<file path="src/rtl/reg_scoreboard_pkg.sv">
// reg_scoreboard_pkg: shared GPR constants and instruction field helpers
package reg_scoreboard_pkg;
  localparam int REG_W = 5;
  localparam int NUM_GPR = 32;
  localparam logic [REG_W-1:0] REG_ZERO = 5'd0;
  localparam logic [REG_W-1:0] REG_RA = 5'd31;
  function automatic logic [REG_W-1:0] rs_of(input logic [31:0] instr);
    return instr[25:21];
  endfunction
  function automatic logic [REG_W-1:0] rt_of(input logic [31:0] instr);
    return instr[20:16];
  endfunction
endpackage

</file>
<file path="src/rtl/reg_scoreboard_if.sv">
// reg_scoreboard_if: decode/writeback handshake bundle for the scoreboard
interface reg_scoreboard_if
  import reg_scoreboard_pkg::*;
#(
  parameter int CNT_W = 3
);
  logic issue_valid;
  logic issue_ready;
  logic [REG_W-1:0] issue_rs;
  logic [REG_W-1:0] issue_rt;
  logic issue_use_rs;
  logic issue_use_rt;
  logic [REG_W-1:0] issue_wreg;
  logic wb_valid;
  logic [REG_W-1:0] wb_reg;
  logic flush;
  logic [NUM_GPR-1:0] busy_mask;
  logic [CNT_W-1:0] inflight;
  logic wb_err;
  modport master (
    output issue_valid, issue_rs, issue_rt, issue_use_rs, issue_use_rt, issue_wreg,
    output wb_valid, wb_reg, flush,
    input issue_ready, busy_mask, inflight, wb_err
  );
  modport slave (
    input issue_valid, issue_rs, issue_rt, issue_use_rs, issue_use_rt, issue_wreg,
    input wb_valid, wb_reg, flush,
    output issue_ready, busy_mask, inflight, wb_err
  );
endinterface

</file>
<file path="src/rtl/reg_scoreboard_hazard_check.sv">
// reg_scoreboard_hazard_check: combinational RAW/WAW/full issue gate
module reg_scoreboard_hazard_check
  import reg_scoreboard_pkg::*;
(
  input  logic [NUM_GPR-1:0] busy_i,
  input  logic [NUM_GPR-1:0] wb_clr_i,
  input  logic [REG_W-1:0]   rs_i,
  input  logic [REG_W-1:0]   rt_i,
  input  logic [REG_W-1:0]   wreg_i,
  input  logic               use_rs_i,
  input  logic               use_rt_i,
  input  logic               full_i,
  output logic               ready_o
);
  logic [NUM_GPR-1:0] eff;
  logic raw_rs, raw_rt, waw, full_hz;
  assign eff = busy_i & ~wb_clr_i;
  assign raw_rs = use_rs_i && rs_i != REG_ZERO && eff[rs_i];
  assign raw_rt = use_rt_i && rt_i != REG_ZERO && eff[rt_i];
  assign waw = wreg_i != REG_ZERO && eff[wreg_i];
  assign full_hz = wreg_i != REG_ZERO && full_i;
  assign ready_o = !(raw_rs || raw_rt || waw || full_hz);
endmodule

</file>
<file path="src/rtl/reg_scoreboard.sv">
// reg_scoreboard: GPR in-flight write tracker; SCOREBOARD_WB_BYPASS_EN lets same-cycle writeback release hazards
module reg_scoreboard
  import reg_scoreboard_pkg::*;
#(
  parameter int MAX_INFLIGHT = 4,
  parameter int CNT_W = 3
)(
  input logic clk,
  input logic reset,
  reg_scoreboard_if.slave bus
);
  logic [NUM_GPR-1:0] busy_q, busy_d, wb_clr_vec, set_vec, hz_clr;
  logic [CNT_W-1:0] inflight_q, inflight_d;
  logic wb_err_q, wb_err_d;
  logic wb_sel, wb_hit, wb_bad, full, hz_ok, ready, set;
  assign wb_sel = bus.wb_valid && bus.wb_reg != REG_ZERO;
  assign wb_hit = wb_sel && busy_q[bus.wb_reg];
  assign wb_bad = wb_sel && !busy_q[bus.wb_reg];
  assign wb_clr_vec = wb_hit ? (NUM_GPR'(1) << bus.wb_reg) : '0;
`ifdef SCOREBOARD_WB_BYPASS_EN
  assign hz_clr = wb_clr_vec;
  assign full = (inflight_q - CNT_W'(wb_hit)) == CNT_W'(MAX_INFLIGHT);
`else
  assign hz_clr = '0;
  assign full = inflight_q == CNT_W'(MAX_INFLIGHT);
`endif
  reg_scoreboard_hazard_check u_hz (
    .busy_i  (busy_q),
    .wb_clr_i(hz_clr),
    .rs_i    (bus.issue_rs),
    .rt_i    (bus.issue_rt),
    .wreg_i  (bus.issue_wreg),
    .use_rs_i(bus.issue_use_rs),
    .use_rt_i(bus.issue_use_rt),
    .full_i  (full),
    .ready_o (hz_ok)
  );
  assign ready = hz_ok && !bus.flush;
  assign set = bus.issue_valid && ready && bus.issue_wreg != REG_ZERO;
  assign set_vec = set ? (NUM_GPR'(1) << bus.issue_wreg) : '0;
  // next state: clear before set so a same-register issue keeps the bit busy; flush drops everything but wb_err
  always_comb begin
    busy_d = bus.flush ? '0 : ((busy_q & ~wb_clr_vec) | set_vec) & ~NUM_GPR'(1);
    inflight_d = bus.flush ? '0 : inflight_q + CNT_W'(set) - CNT_W'(wb_hit);
    wb_err_d = wb_err_q || (wb_bad && !bus.flush);
  end
  // state registers with synchronous reset
  always_ff @(posedge clk) begin
    if (reset) begin
      busy_q <= '0;
      inflight_q <= '0;
      wb_err_q <= 1'b0;
    end else begin
      busy_q <= busy_d;
      inflight_q <= inflight_d;
      wb_err_q <= wb_err_d;
    end
  end
  // counter must never wrap in either direction
  always_ff @(posedge clk) begin
    if (!reset && !bus.flush) begin
      assert (!(wb_hit && !set && inflight_q == '0)) else $error("inflight underflow");
      assert (!(set && !wb_hit && inflight_q == CNT_W'(MAX_INFLIGHT))) else $error("inflight overflow");
    end
  end
  assign bus.issue_ready = ready;
  assign bus.busy_mask = busy_q;
  assign bus.inflight = inflight_q;
  assign bus.wb_err = wb_err_q;
endmodule

</file>
<file path="src/flat_wrapper.sv">
// flat-port wrapper written by rule: the top's interface ports become plain ports
module reg_scoreboard_flat import reg_scoreboard_pkg::*;
#(
  parameter int MAX_INFLIGHT = 4,
  parameter int CNT_W = 3
)
  (clk, reset, bus_issue_valid, bus_issue_rs, bus_issue_rt, bus_issue_use_rs, bus_issue_use_rt, bus_issue_wreg, bus_wb_valid, bus_wb_reg, bus_flush, bus_issue_ready, bus_busy_mask, bus_inflight, bus_wb_err);
  reg_scoreboard_if #(.CNT_W(CNT_W)) bus_i ();
  input logic clk;
  input logic reset;
  input wire logic [$bits(bus_i.issue_valid)-1:0] bus_issue_valid;
  input wire logic [$bits(bus_i.issue_rs)-1:0] bus_issue_rs;
  input wire logic [$bits(bus_i.issue_rt)-1:0] bus_issue_rt;
  input wire logic [$bits(bus_i.issue_use_rs)-1:0] bus_issue_use_rs;
  input wire logic [$bits(bus_i.issue_use_rt)-1:0] bus_issue_use_rt;
  input wire logic [$bits(bus_i.issue_wreg)-1:0] bus_issue_wreg;
  input wire logic [$bits(bus_i.wb_valid)-1:0] bus_wb_valid;
  input wire logic [$bits(bus_i.wb_reg)-1:0] bus_wb_reg;
  input wire logic [$bits(bus_i.flush)-1:0] bus_flush;
  output wire logic [$bits(bus_i.issue_ready)-1:0] bus_issue_ready;
  output wire logic [$bits(bus_i.busy_mask)-1:0] bus_busy_mask;
  output wire logic [$bits(bus_i.inflight)-1:0] bus_inflight;
  output wire logic [$bits(bus_i.wb_err)-1:0] bus_wb_err;
  assign bus_i.issue_valid = bus_issue_valid;
  assign bus_i.issue_rs = bus_issue_rs;
  assign bus_i.issue_rt = bus_issue_rt;
  assign bus_i.issue_use_rs = bus_issue_use_rs;
  assign bus_i.issue_use_rt = bus_issue_use_rt;
  assign bus_i.issue_wreg = bus_issue_wreg;
  assign bus_i.wb_valid = bus_wb_valid;
  assign bus_i.wb_reg = bus_wb_reg;
  assign bus_i.flush = bus_flush;
  assign bus_issue_ready = bus_i.issue_ready;
  assign bus_busy_mask = bus_i.busy_mask;
  assign bus_inflight = bus_i.inflight;
  assign bus_wb_err = bus_i.wb_err;
  reg_scoreboard #(.MAX_INFLIGHT(MAX_INFLIGHT), .CNT_W(CNT_W)) u_core (.clk(clk), .reset(reset), .bus(bus_i));
endmodule
</file>
<file path="config.mk">
export PLATFORM = asap7
export DESIGN_NAME = reg_scoreboard_flat
export DESIGN_NICKNAME = d
export VERILOG_FILES = /design/src/rtl/reg_scoreboard_pkg.sv /design/src/rtl/reg_scoreboard_if.sv /design/src/rtl/reg_scoreboard_hazard_check.sv /design/src/rtl/reg_scoreboard.sv /design/src/flat_wrapper.sv
export SDC_FILE = /design/constraint.sdc
export NUM_CORES = 1
export LEC_CHECK = 0
export ABC_CLOCK_PERIOD_IN_PS = 800
export BUFFER_PORTS_ARGS = -buffer_cell BUFx2_ASAP7_75t_R
export CAP_MARGIN = 30
export CELL_PAD_IN_SITES_DETAIL_PLACEMENT = 1
export CELL_PAD_IN_SITES_GLOBAL_PLACEMENT = 1
export CORE_MARGIN = 2
export CORE_UTILIZATION = 29
export CORNER = TC
export DETAILED_ROUTE_END_ITERATION = 10
export GPL_ROUTABILITY_DRIVEN = 0
export PLACE_DENSITY_LB_ADDON = 0.1
export SLEW_MARGIN = 40
export SYNTH_ARGS = -nofsm -noshare
export SYNTH_HDL_FRONTEND = slang
export SYNTH_SLANG_ARGS = --single-unit
</file>
<file path="constraint.sdc">
# times in ps, capacitances in fF
create_clock -name clk -period 800 [get_ports clk]
set_input_delay 40 -clock clk [delete_from_list [all_inputs] [get_ports clk]]
set_output_delay 40 -clock clk [all_outputs]
set_load 1 [all_outputs]
</file>
Word level (Yosys, flattened, before mapping)
Cells that the tools add are included.

operators by class
  $add $sub $neg = 2
  order comparisons = 4
  eq/ne operators = 1
  shift operators = 2
  multiplexer cells = 10
  bitwise gates (word level) = 3
  reduce and logical (&&, ||, !) cells = 25

operators with widths
  operator              number
  $mux 32               2
  $shl 1x5->32 const A  2
  $and 32x32->32        1
  $not 32->32           1
  $or 32x32->32         1
  $lt 5x6->1 const B    4
  $bmux 1 s5            4
  $reduce_bool 5->1     4
  $logic_and 1x1->1     13
  $logic_or 1x1->1      4
  $mux 1                4
  $add 3x1->3           1
  $eq 3x3->1 const B    1
  $logic_not 1->1       3
  $sub 3x1->3           1
  $reduce_or 2->1       1

storage, ports and cells
  bits in registers = 36
  bits of input ports = 27
  output and inout bits = 37
  word-level logic and storage cells = 51

Logic depth before layout (Yosys ltp)
Gate-level depths: netlist of the first run.

  word-level depth = 12
  mapped depth = 15
  gate-level depth less buffers = 12

Hierarchy
From an unflattened synthesis of the first run, not the netlist that was laid out.

unflattened totals
  cell total of the unflattened synthesis = 543
  area, all modules = 57.052 um^2

by module, submodules not included
  module                       instances  cells each  area each (um^2)  sequential area each (um^2)
  reg_scoreboard               1          316         37.529            10.206
  reg_scoreboard_hazard_check  1          227         19.523            0.000

Least setup slack after synthesis of the first run
OpenSTA, ideal clock, no wires.

  path type = register -> register
  start point = reg u_core.busy_q[23], in the netlist u_core.bus.busy_mask[23]
  end point = reg u_core.inflight_q[2], in the netlist u_core.bus.inflight[2]
  data arrival time = 426.9 ps
  data required time = 782.6 ps
  slack = 355.6 ps
  cell stages (with the launch flop) = 15
  path buffers = 2
  period minus slack after synthesis = 444.4 ps
  cells stage by stage = DFFHQNx1 BUFx2 NAND2x1 OA211x2 OR4x1 OA211x2 OA21x2 AO221x2 BUFx3 NOR2x1 AND2x2 FAx1 XNOR2x2 XNOR2x2 AND2x2

between the ends
  cells in the longest elaborated chain, start to end = 12
  elaborated cells between the ends (all ways) = 21
  classes of those cells = add/sub: 2; mux: 8; reduce/logical: 11

RTL lines
  what                                         line                                                                  text
  start, declared                              reg_scoreboard.sv:12                                                  logic [NUM_GPR-1:0] busy_q, busy_d, wb_clr_vec, set_vec, hz_clr;
  start signal, assigned                       reg_scoreboard.sv:54                                                  busy_q <= busy_d;
  $bmux 1 s5, on equally long branches         reg_scoreboard_hazard_check.sv:18, reg_scoreboard_hazard_check.sv:19
  $mux 1, on equally long branches             reg_scoreboard_hazard_check.sv:18, reg_scoreboard_hazard_check.sv:19
  $logic_and 1x1->1, on equally long branches  reg_scoreboard_hazard_check.sv:18, reg_scoreboard_hazard_check.sv:19
  $logic_or 1x1->1 (3 in a row)                reg_scoreboard_hazard_check.sv:22                                     assign ready_o = !(raw_rs || raw_rt || waw || full_hz);
  $logic_not 1->1                              reg_scoreboard_hazard_check.sv:22
  $logic_and 1x1->1                            reg_scoreboard.sv:38                                                  assign ready = hz_ok && !bus.flush;
  $logic_and 1x1->1 (2 in a row)               reg_scoreboard.sv:39                                                  assign set = bus.issue_valid && ready && bus.issue_wreg != REG_ZERO;
  $add 3x1->3                                  reg_scoreboard.sv:44                                                  inflight_d = bus.flush ? '0 : inflight_q + CNT_W'(set) - CNT_W'(wb_hit);
  $sub 3x1->3 *                                reg_scoreboard.sv:44
  end signal, assigned                         reg_scoreboard.sv:55                                                  inflight_q <= inflight_d;
  end, declared                                reg_scoreboard.sv:13                                                  logic [CNT_W-1:0] inflight_q, inflight_d;

Mark *: on every way between the ends. The rest lies on a longest branch, timed or not. The select of a mux whose other input is x is not followed.
A chain may end at the register's enable or synchronous reset.

Worst setup path after layout of the first run
Ends and elaborated chain as after synthesis.

==> metrics.cfg, run 1 <==
[run_status]
status = complete, no violations

[synth]
ys_seq_area_frac = 0.2052
async_flop_share = 0
synthXorXnorAreaFrac = 0.009672
synth_comb_area_leader = compound AO/OA/AOI/OAI gates
synthSimpleGateAreaFrac = 0.3157
ys_ff_latch = 35
synth_adder_area_share = 0.004103
yosys_warnings = 1
synthCells = 456
netlist_area_um2 = 49.75
syn-num-nets = 484
synth_area_per_cell_um2 = 0.1091
synth.distinct_cells = 34
synth_ff_type = DFFHQNx1
synth_compound_area_frac = 0.3470

[placement]
place_area_um2 = 54.12
pre_cts_slack_ps = 275.3
dp_hpwl_mm = 1.395
portBuffers = 62
placedCellCount = 574

[sta]
period_share = 0.6036
tns_ps = 0
finalSetupViolCount = 0
whs_ps = 10.62
skew_ps = 2.980
layout_min_cycle_time_ps = 482.8
fmax_mhz = 2071
drv_slew = 0
worstMarginPinSlew_ps = 124.5
rsz0062_at_grt = false
final.setup.worst_slack_ps = 317.2
relSlewSlack = 0.6110
hold_viol_final = 0

[final_layout]
stdcell_area_um2 = 54.70
most-common-layout-cells = BUFx2, INVx1, NAND2x1, AO21x1, OA211x2
drive_gt1_frac = 0.3210
area_delta_synth_final_pct = 9.965
fillCellCount = 1045
final_common_cell = BUFx2
stdcell_count = 580
fin_nets = 515
antennaDiodeCount = 0
final_util = 0.3312

[worst_setup_path]
r2r_start = u_core.bus.busy_mask[23]
crit_path_start_kind = flop
rr_endpoint = u_core.bus.inflight[2]
critical_path_peak_fanout = 25
crit_type = reg -> reg
rr_worst_depth = 12
critPathRequiredTime_ps = 853
reg2reg_slack_ps = 317
cp_data_arrival_time_ps = 535
cp-end-kind = flop

[power_and_ir_drop]
p_per_area_nw_per_um2 = 2185
ir_drop_mv = 0.6059
p_total_mw = 0.1195
leakagePower_nw = 45.56

[floorplanning]
design.core.area_um2 = 165.1
start_util = 0.3012
fp.dieH_um = 17.10
die_x_um = 17.10
fp.dieArea_um2 = 292.3
rows = 47
ioPinCount = 64

[drt]
ant_nets = 0
vias = 4610
wl_per_cell_um = 3.022
first_pass_iters = 6
drc = 0
wl_mm = 1.753
vias_per_cell = 7.948
initialDrtViolationCount = 174

[cts]
path_clk_slew_ps = 22
clkSinkCount = 35
ctsRootBufferMaster = BUFx4
worstSkewPairLatency_ps = 56
cts_setup_buffers = 0
cts_buffers = 5
clk_path_buf_depth = 2
cts-hold-fix-buffers = 0
cts_tree = done
h-tree-depth = 2
cts.repair.resized = 0

[min_path]
hold_path_end = u_core.bus.wb_err
hp-start = reset
hold-path-cell-count = 3
hold_path_class = in -> reg

[run]
maxCapViolCount = 0

[global_routing]
grt_pass1_vias = 4122
grt_first_pass_wirelength_mm = 2.534
grt_max_degree = 30
grtUsageTotal = 0.07145
grt-ovfl-total = 0

[sequential cells by signal (all words and copies together) (netlist names)]
name and cells:
u_core.bus.busy_mask 31, u_core.bus.inflight 3, u_core.bus.wb_err 1
[cell families (layout without fill, tap and decap cells)]
group,count (synthesis),after routing
AND/OR/NAND/NOR,171,171
AO/OA/AOI/OAI,148,148
buffers and inverters,97,127
flip-flops,35,35
XOR/XNOR,3,3
adder cells (fa/ha/maj),1,1
other,1,1
[routing by layer]
metal | routed length (um) | part of all wire | up-vias | track usage
M7 | 0 | 0 | - | 0
M6 | 0 | 0 | 0 | 0
M5 | 59 | 0.034 | 0 | 0.01797
M4 | 126 | 0.072 | 40 | 0.01565
M3 | 881 | 0.50 | 259 | 0.1529
M2 | 686 | 0.39 | 2618 | 0.1562
M1 | - | - | 1693 | -
[where the power goes]
part | switching [mW] | internal [mW] | total (mW) | leakage [nW]
Combinational | 0.0222 | 0.0149 | 0.0371 | 37.2
Clock | 0.0170 | 0.0126 | 0.0296 | 0.665
Sequential | 0.000496 | 0.0523 | 0.0528 | 7.66
[synth_stat cells (6+ instances only)]
master    instances  area, um^2
NOR2x1           16       1.400
OR5x1            14       1.633
OAI22x1           8       1.166
NAND2x1          50       4.374
OA21x2            8      0.8165
OR4x1            15       1.531
INVx1            57       2.493
AOI21x1          21       2.449
AO21x1           45       3.937
BUFx3             9      0.7873
BUFx2            26       1.895
OR3x1            14       1.225
AO221x1           6      0.8748
OA211x2          42       4.899
AND3x1           31       2.712
DFFHQNx1         35       10.21
AND2x2           19       1.662
OR2x2             7      0.6124
[critical path, cell delays in order, from the launching register on]
cell      delay [ps]
DFFHQNx1          82
NAND2x1           14
OA211x2           39
OR4x1             37
OA211x2           37
OA21x2            24
AO221x2           66
NOR2x1            37
AND2x2            29
FAx1              20
XNOR2x2           34
XNOR2x2           34
AND2x2            19
[cell type report]
class / instances / area (um^2) / share of cell area
sequential: 35 / 10.21 / 0.1866
tie: 1 / 0.04374 / 0.0007996
inverter: 57 / 2.493 / 0.04558
tap: 94 / 2.741 / 0.05011
timing repair buffer: 64 / 4.986 / 0.09115
multi-input combinational: 323 / 33.65 / 0.6151
clock buffer: 6 / 0.5832 / 0.01066
[how the worst max path moves through the flow]
stage | from | endpoint | slack (ps) | cells past startpoint
final | u_core.bus.busy_mask[23] | u_core.bus.inflight[2] | 317 | 12
after global routing | u_core.bus.busy_mask[23] | u_core.bus.inflight[2] | 300 | 12
after CTS | u_core.bus.busy_mask[23] | u_core.bus.inflight[2] | 317 | 12
after detailed placement | bus_issue_rs[0] | u_core.bus.inflight[2] | 275 | 13
after global placement | bus_issue_rs[0] | u_core.bus.inflight[2] | 281 | 13
after floorplan | u_core.bus.busy_mask[23] | u_core.bus.inflight[2] | 356 | 14
Power figures use the tool's default switching activity.
==> inputs of run 2 (changes only) <==
--- a/config.mk
+++ b/config.mk
@@ -5,7 +5,7 @@
 export SDC_FILE = /design/constraint.sdc
 export NUM_CORES = 1
 export LEC_CHECK = 0
-export ABC_CLOCK_PERIOD_IN_PS = 800
+export ABC_CLOCK_PERIOD_IN_PS = 440
 export BUFFER_PORTS_ARGS = -buffer_cell BUFx2_ASAP7_75t_R
 export CAP_MARGIN = 30
 export CELL_PAD_IN_SITES_DETAIL_PLACEMENT = 1
==> constraint.sdc (replaced) <==
# times in ps, capacitances in fF
create_clock -name clk -period 440 [get_ports clk]
set_input_delay 22 -clock clk [delete_from_list [all_inputs] [get_ports clk]]
set_output_delay 22 -clock clk [all_outputs]
set_load 1 [all_outputs]
==> metrics.cfg, run 2 (synthesis results as in run 1) <==
[final_layout]
final_common_cell = BUFx2  ; unchanged
stdcell_count = 617  ; was 580
final_util = 0.3511  ; was 0.3312
largest_reg_flops = 31  ; unchanged
drive_gt1_frac = 0.3767  ; was 0.3210
fin_nets = 550  ; was 515
antennaDiodeCount = 0  ; unchanged
area_delta_synth_final_pct = 16.56  ; was 9.965%
most-common-layout-cells = BUFx2, INVx1, NAND2x1, AO21x1, OA211x2  ; unchanged

[floorplanning]
fp.dieArea_um2 = 292.3  ; unchanged
start_util = 0.3012  ; unchanged
design.core.area_um2 = 165.1  ; unchanged
die_x_um = 17.10  ; unchanged
rows = 47  ; unchanged
fp.dieH_um = 17.10  ; unchanged
ioPinCount = 64  ; unchanged

[drt]
wl_per_cell_um = 2.891  ; was 3.022 um
wl_mm = 1.784  ; was 1.753 mm
drc = 0  ; unchanged
vias_per_cell = 7.569  ; was 7.948
initialDrtViolationCount = 140  ; was 174
first_pass_iters = 4  ; was 6
vias = 4670  ; was 4610
ant_nets = 0  ; unchanged

[global_routing]
grt_first_pass_wirelength_mm = 2.550  ; was 2.534 mm
grt_use_m3 = 0.1480  ; was 0.1529
grtUsageTotal = 0.07217  ; was 0.07145
grtUsagem4 = 0.01620  ; was 0.01565
grt-ovfl-total = 0  ; unchanged
grt_pass1_vias = 4203  ; was 4122
use_m2 = 0.1646  ; was 0.1562
gr-max-usage-layer = M2  ; unchanged
grt_max_degree = 28  ; was 30

[sta]
relSlewSlack = 0.6086  ; was 0.6110
skew_ps = 3.545  ; was 2.980 ps
whs_ps = 5.043  ; was 10.62 ps
fmax_mhz = 2330  ; was 2071 MHz
rsz0062_at_grt = false  ; unchanged
period_share = 0.9754  ; was 0.6036
worstMarginPinSlew_ps = 125.2  ; was 124.5 ps
layout_min_cycle_time_ps = 429.2  ; was 482.8 ps
final.setup.worst_slack_ps = 10.85  ; was 317.2 ps
finalSetupViolCount = 0  ; unchanged
hold_viol_final = 0  ; unchanged
tns_ps = 0  ; unchanged
drv_slew = 0  ; unchanged

[worst_setup_path]
critPathRequiredTime_ps = 481  ; was 853 ps
crit_type = reg -> reg  ; unchanged
critical_path_peak_fanout = 23  ; was 25
crit_path_start_kind = flop  ; unchanged
cp_data_arrival_time_ps = 470  ; was 535 ps
cp-end-kind = flop  ; unchanged

[cts]
cts_buffers = 5  ; unchanged
clk_path_buf_depth = 2  ; unchanged
cts_tree = done  ; unchanged
ctsRootBufferMaster = BUFx4  ; unchanged
worstSkewPairLatency_ps = 57  ; was 56 ps
path_clk_slew_ps = 23  ; was 22 ps
h-tree-depth = 2  ; unchanged
clkSinkCount = 35  ; unchanged

[power_and_ir_drop]
leakagePower_nw = 50.85  ; was 45.56 nW
ir_drop_mv = 1.015  ; was 0.6059 mV
p_per_area_nw_per_um2 = 4097  ; was 2185 nW/um^2

[min_path]
hold_path_class = in -> reg  ; unchanged

[run_status]
status = complete, no violations  ; unchanged

[placement]
portBuffers = 62  ; unchanged
placedCellCount = 604  ; was 574
pre_cts_slack_ps = 12.42  ; was 275.3 ps
dp_hpwl_mm = 1.440  ; was 1.395 mm

[run]
maxCapViolCount = 0  ; unchanged

[run 2: cell types whose count changed in the layout (fill, tap and decap cells not counted), moves of 2 or more]
| cell | before | now |
|---|---|---|
| BUFx3 | 0 | 33 |
| BUFx12 | 2 | 0 |
| BUFx2 | 63 | 65 |
| BUFx6f | 0 | 2 |
| DFFHQNx1 | 35 | 33 |
| DFFHQNx2 | 0 | 2 |
[run 2: stage by stage]
step           total power, mW  area [um^2]
2_1_floorplan           0.1565        49.86
3_3_place_gp            0.1723        56.63
3_5_place_dp            0.1723        56.63
4_1_cts                 0.2383        57.58
5_1_grt                 0.2438        57.98
6_report                0.2375        57.98
[run 2: routing by layer]
layer  wire length [um]  vias up  share of wire
M1                    -     1765              -
M2                  713     2567           0.40
M3                  859      290           0.48
M4                  142       48          0.080
M5                   68        0          0.038
M6                    0        0              0
M7                    0        -              0
[run 2: where the power goes]
part	total, mW	leakage (nW)	internal, mW	switching (mW)
clock	0.0687	1.04	0.0345	0.0342
sequential	0.0958	7.77	0.0949	0.000866
combinational	0.0730	42.0	0.0307	0.0423
[run 2: area by class of cell]
| class | count | area (um^2) |
|---|---|---|
| clock buffers | 8 | 0.8602 |
| fillers | 1066 | 107.2 |
| inverters | 57 | 2.493 |
| multi-input cells | 323 | 33.72 |
| flip-flops and latches | 35 | 10.24 |
| well taps | 94 | 2.741 |
| tie cells | 1 | 0.04374 |
| repair buffers | 99 | 7.888 |
[run 2: worst max-delay path, cell delays in order, from the launching register on]
cell and delay [ps]:
DFFHQNx2 72, BUFx3 26, NAND2x1 8, OA211x2 36, OR4x1 39, AO21x1 23
AO221x1 35, OR2x2 33, BUFx3 37, OR5x1 76, OAI22x1 20
[run 2: path summary, 6_finish.rpt]
check	from	endpoint	slack (ps)	depth (start not counted)
worst max-delay path	u_core.bus.busy_mask[18]	u_core.bus.busy_mask[10]	11	10
worst min-delay path	reset	u_core.bus.wb_err	5	4
worst max register to register	u_core.bus.busy_mask[18]	u_core.bus.busy_mask[10]	11	10
worst min register to register	u_core.bus.wb_err	u_core.bus.wb_err	64	2
[run 2: timing repair]
action                     CTS  global route
setup buffers                0             4
hold endpoints to repair     1             0
resized for setup            1             3
hold buffers                 1             0
setup endpoints to repair    1             2
==> inputs of run 3 (changes only) <==
--- a/config.mk
+++ b/config.mk
@@ -15,7 +15,7 @@
 export CORNER = TC
 export DETAILED_ROUTE_END_ITERATION = 10
 export GPL_ROUTABILITY_DRIVEN = 0
-export PLACE_DENSITY_LB_ADDON = 0.1
+export PLACE_DENSITY = 0.6
 export SLEW_MARGIN = 40
 export SYNTH_ARGS = -nofsm -noshare
 export SYNTH_HDL_FRONTEND = slang
==> metrics.cfg, run 3 (synthesis results as in run 1) <==
[sta]
skew_ps = 3.889  ; was 3.545 ps
relSlewSlack = 0.6654  ; was 0.6086
fmax_mhz = 2326  ; was 2330 MHz
period_share = 0.9770  ; was 0.9754
drv_slew = 0  ; unchanged
finalSetupViolCount = 0  ; unchanged
worstMarginPinSlew_ps = 107.1  ; was 125.2 ps
hold_viol_final = 0  ; unchanged
layout_min_cycle_time_ps = 429.9  ; was 429.2 ps
tns_ps = 0  ; unchanged
whs_ps = 6.911  ; was 5.043 ps
rsz0062_at_grt = false  ; unchanged

[cts]
clkSinkCount = 35  ; unchanged
cts_buffers = 5  ; unchanged
clk_path_buf_depth = 2  ; unchanged
ctsRootBufferMaster = BUFx4  ; unchanged
path_clk_slew_ps = 24  ; was 23 ps
h-tree-depth = 2  ; unchanged
worstSkewPairLatency_ps = 57  ; about the same
cts_setup_buffers = 0  ; unchanged
cts_tree = done  ; unchanged

[drt]
vias = 4715  ; was 4670
m2Wirelength_um = 685  ; was 713 um
wl_m3_um = 857  ; was 859 um
ant_nets = 0  ; unchanged
initialDrtViolationCount = 109  ; was 140
drc = 0  ; unchanged
m4_length_um = 145  ; was 142 um
wl_mm = 1.728  ; was 1.784 mm
first_pass_iters = 3  ; was 4
vias_per_cell = 7.730  ; was 7.569
wl_per_cell_um = 2.833  ; was 2.891 um

[final_layout]
area_delta_synth_final_pct = 15.45  ; was 16.56%
antennaDiodeCount = 0  ; unchanged
stdcell_count = 610  ; was 617
most-common-layout-cells = BUFx2, INVx1, NAND2x1, AO21x1, OA211x2  ; unchanged
fillCellCount = 1091  ; was 1066
drive_gt1_frac = 0.3682  ; was 0.3767
fin_nets = 543  ; was 550
largest_reg_flops = 31  ; unchanged
final_util = 0.3478  ; was 0.3511
multi_input_area_um2 = 33.71  ; was 33.72 um^2
register_area_um2 = 10.25  ; was 10.24 um^2
final_common_cell = BUFx2  ; unchanged

[global_routing]
grtUsageTotal = 0.07016  ; was 0.07217
grt_max_degree = 25  ; was 28
grt-ovfl-total = 0  ; unchanged
grt_pass1_vias = 4250  ; was 4203
grt_first_pass_wirelength_mm = 2.539  ; was 2.550 mm

[power_and_ir_drop]
p_per_area_nw_per_um2 = 4122  ; was 4097 nW/um^2
leakagePower_nw = 49.81  ; was 50.85 nW
ir_drop_mv = 1.073  ; was 1.015 mV

[worst_setup_path]
cp-end-kind = output port  ; was flop
cp_data_arrival_time_ps = 408  ; was 470 ps
crit_path_start_kind = flop  ; unchanged
crit_type = reg -> out  ; was reg -> reg
critPathMaxStageDelay_ps = 72  ; was 76 ps
critical_path_peak_fanout = 24  ; was 23
path_cells = NAND2x1, OA211x2, OR4x1, OA211x2, OA21x2, AO221x2, BUFx4f, AOI21x1, BUFx2  ; was BUFx3, NAND2x1, OA211x2, OR4x1, AO21x1, AO221x1, OR2x2, BUFx3, OR5x1, OAI22x1
cp_common_cell = OA211x2  ; was BUFx3
critPathRequiredTime_ps = 418  ; was 481 ps
slowest_stage = DFFHQNx2  ; was OR5x1

[placement]
portBuffers = 62  ; unchanged
dp_hpwl_mm = 1.409  ; was 1.440 mm
placedCellCount = 601  ; was 604

[run_status]
status = complete, no violations  ; unchanged

[floorplanning]
ioPinCount = 64  ; unchanged
start_util = 0.3012  ; unchanged
fp.dieH_um = 17.10  ; unchanged
design.core.area_um2 = 165.1  ; unchanged
fp.dieArea_um2 = 292.3  ; unchanged
die_x_um = 17.10  ; unchanged
rows = 47  ; unchanged

[run]
maxCapViolCount = 0  ; unchanged

[min_path]
hold_path_class = in -> reg  ; unchanged

==> run 3: changes by cell type in the layout (fill, tap and decap cells not counted) <==
cell,change
OR5x2,-1
BUFx3,-8
OR5x1,+1
DFFHQNx1,-1
DFFHQNx2,+1
BUFx6f,+1
==> run 3: area by class of cell <==
class	count	share of cell area
clock buffer	8	0.01498
inverter	57	0.04341
multi-input combinational	323	0.5870
sequential	35	0.1785
tap	94	0.04773
tie	1	0.0007616
timing repair buffer	92	0.1277
==> run 3: per-layer routing <==
metal  vias up  share of wire  GRT usage
M7           -              0          0
M6           0              0          0
M5           0          0.023    0.01193
M4          38          0.084    0.01661
M3         264           0.50     0.1474
M2        2662           0.40     0.1604
M1        1751              -          -
==> run 3: what timing repair did <==
item,in CTS,in global routing
endpoints found under the setup margin,0,1
hold endpoints to repair,1,0
resized for setup,0,4
hold buffers,1,0
==> run 3: final timing paths <==
check | start | end | slack, ps | cells past startpoint
min | reset | u_core.bus.wb_err | 7 | 4
max | u_core.bus.busy_mask[22] | bus_issue_ready | 10 | 9
max reg2reg | u_core.bus.busy_mask[22] | u_core.bus.inflight[2] | 15 | 12
min reg2reg | u_core.bus.wb_err | u_core.bus.wb_err | 65 | 2
==> run 3: power by group <==
part | total, mW | switching (mW) | internal [mW] | leakage (nW)
sequential | 0.0958 | 0.000878 | 0.0949 | 7.82
combinational | 0.0728 | 0.0425 | 0.0303 | 40.9
clock | 0.0680 | 0.0336 | 0.0345 | 1.04
total | 0.237 | 0.0769 | 0.160 | 49.8
==> run 3: critical path: cells and delay by family, from the launching register on <==
kind,cells,cell delay (ps)
AO/OA/AOI/OAI,5,162
flip-flops,1,72
buffers and inverters,2,58
AND/OR/NAND/NOR,2,51
==> run 3: through the flow <==
step	setup slack (ps)	cell area, um^2	total power, mW
2_1_floorplan	5.517	49.86	0.1565
3_3_place_gp	18.82	56.42	0.1717
3_5_place_dp	14.38	56.42	0.1719
4_1_cts	2.420	57.36	0.2376
5_1_grt	1.900	57.43	0.2433
6_report	10.11	57.43	0.2367
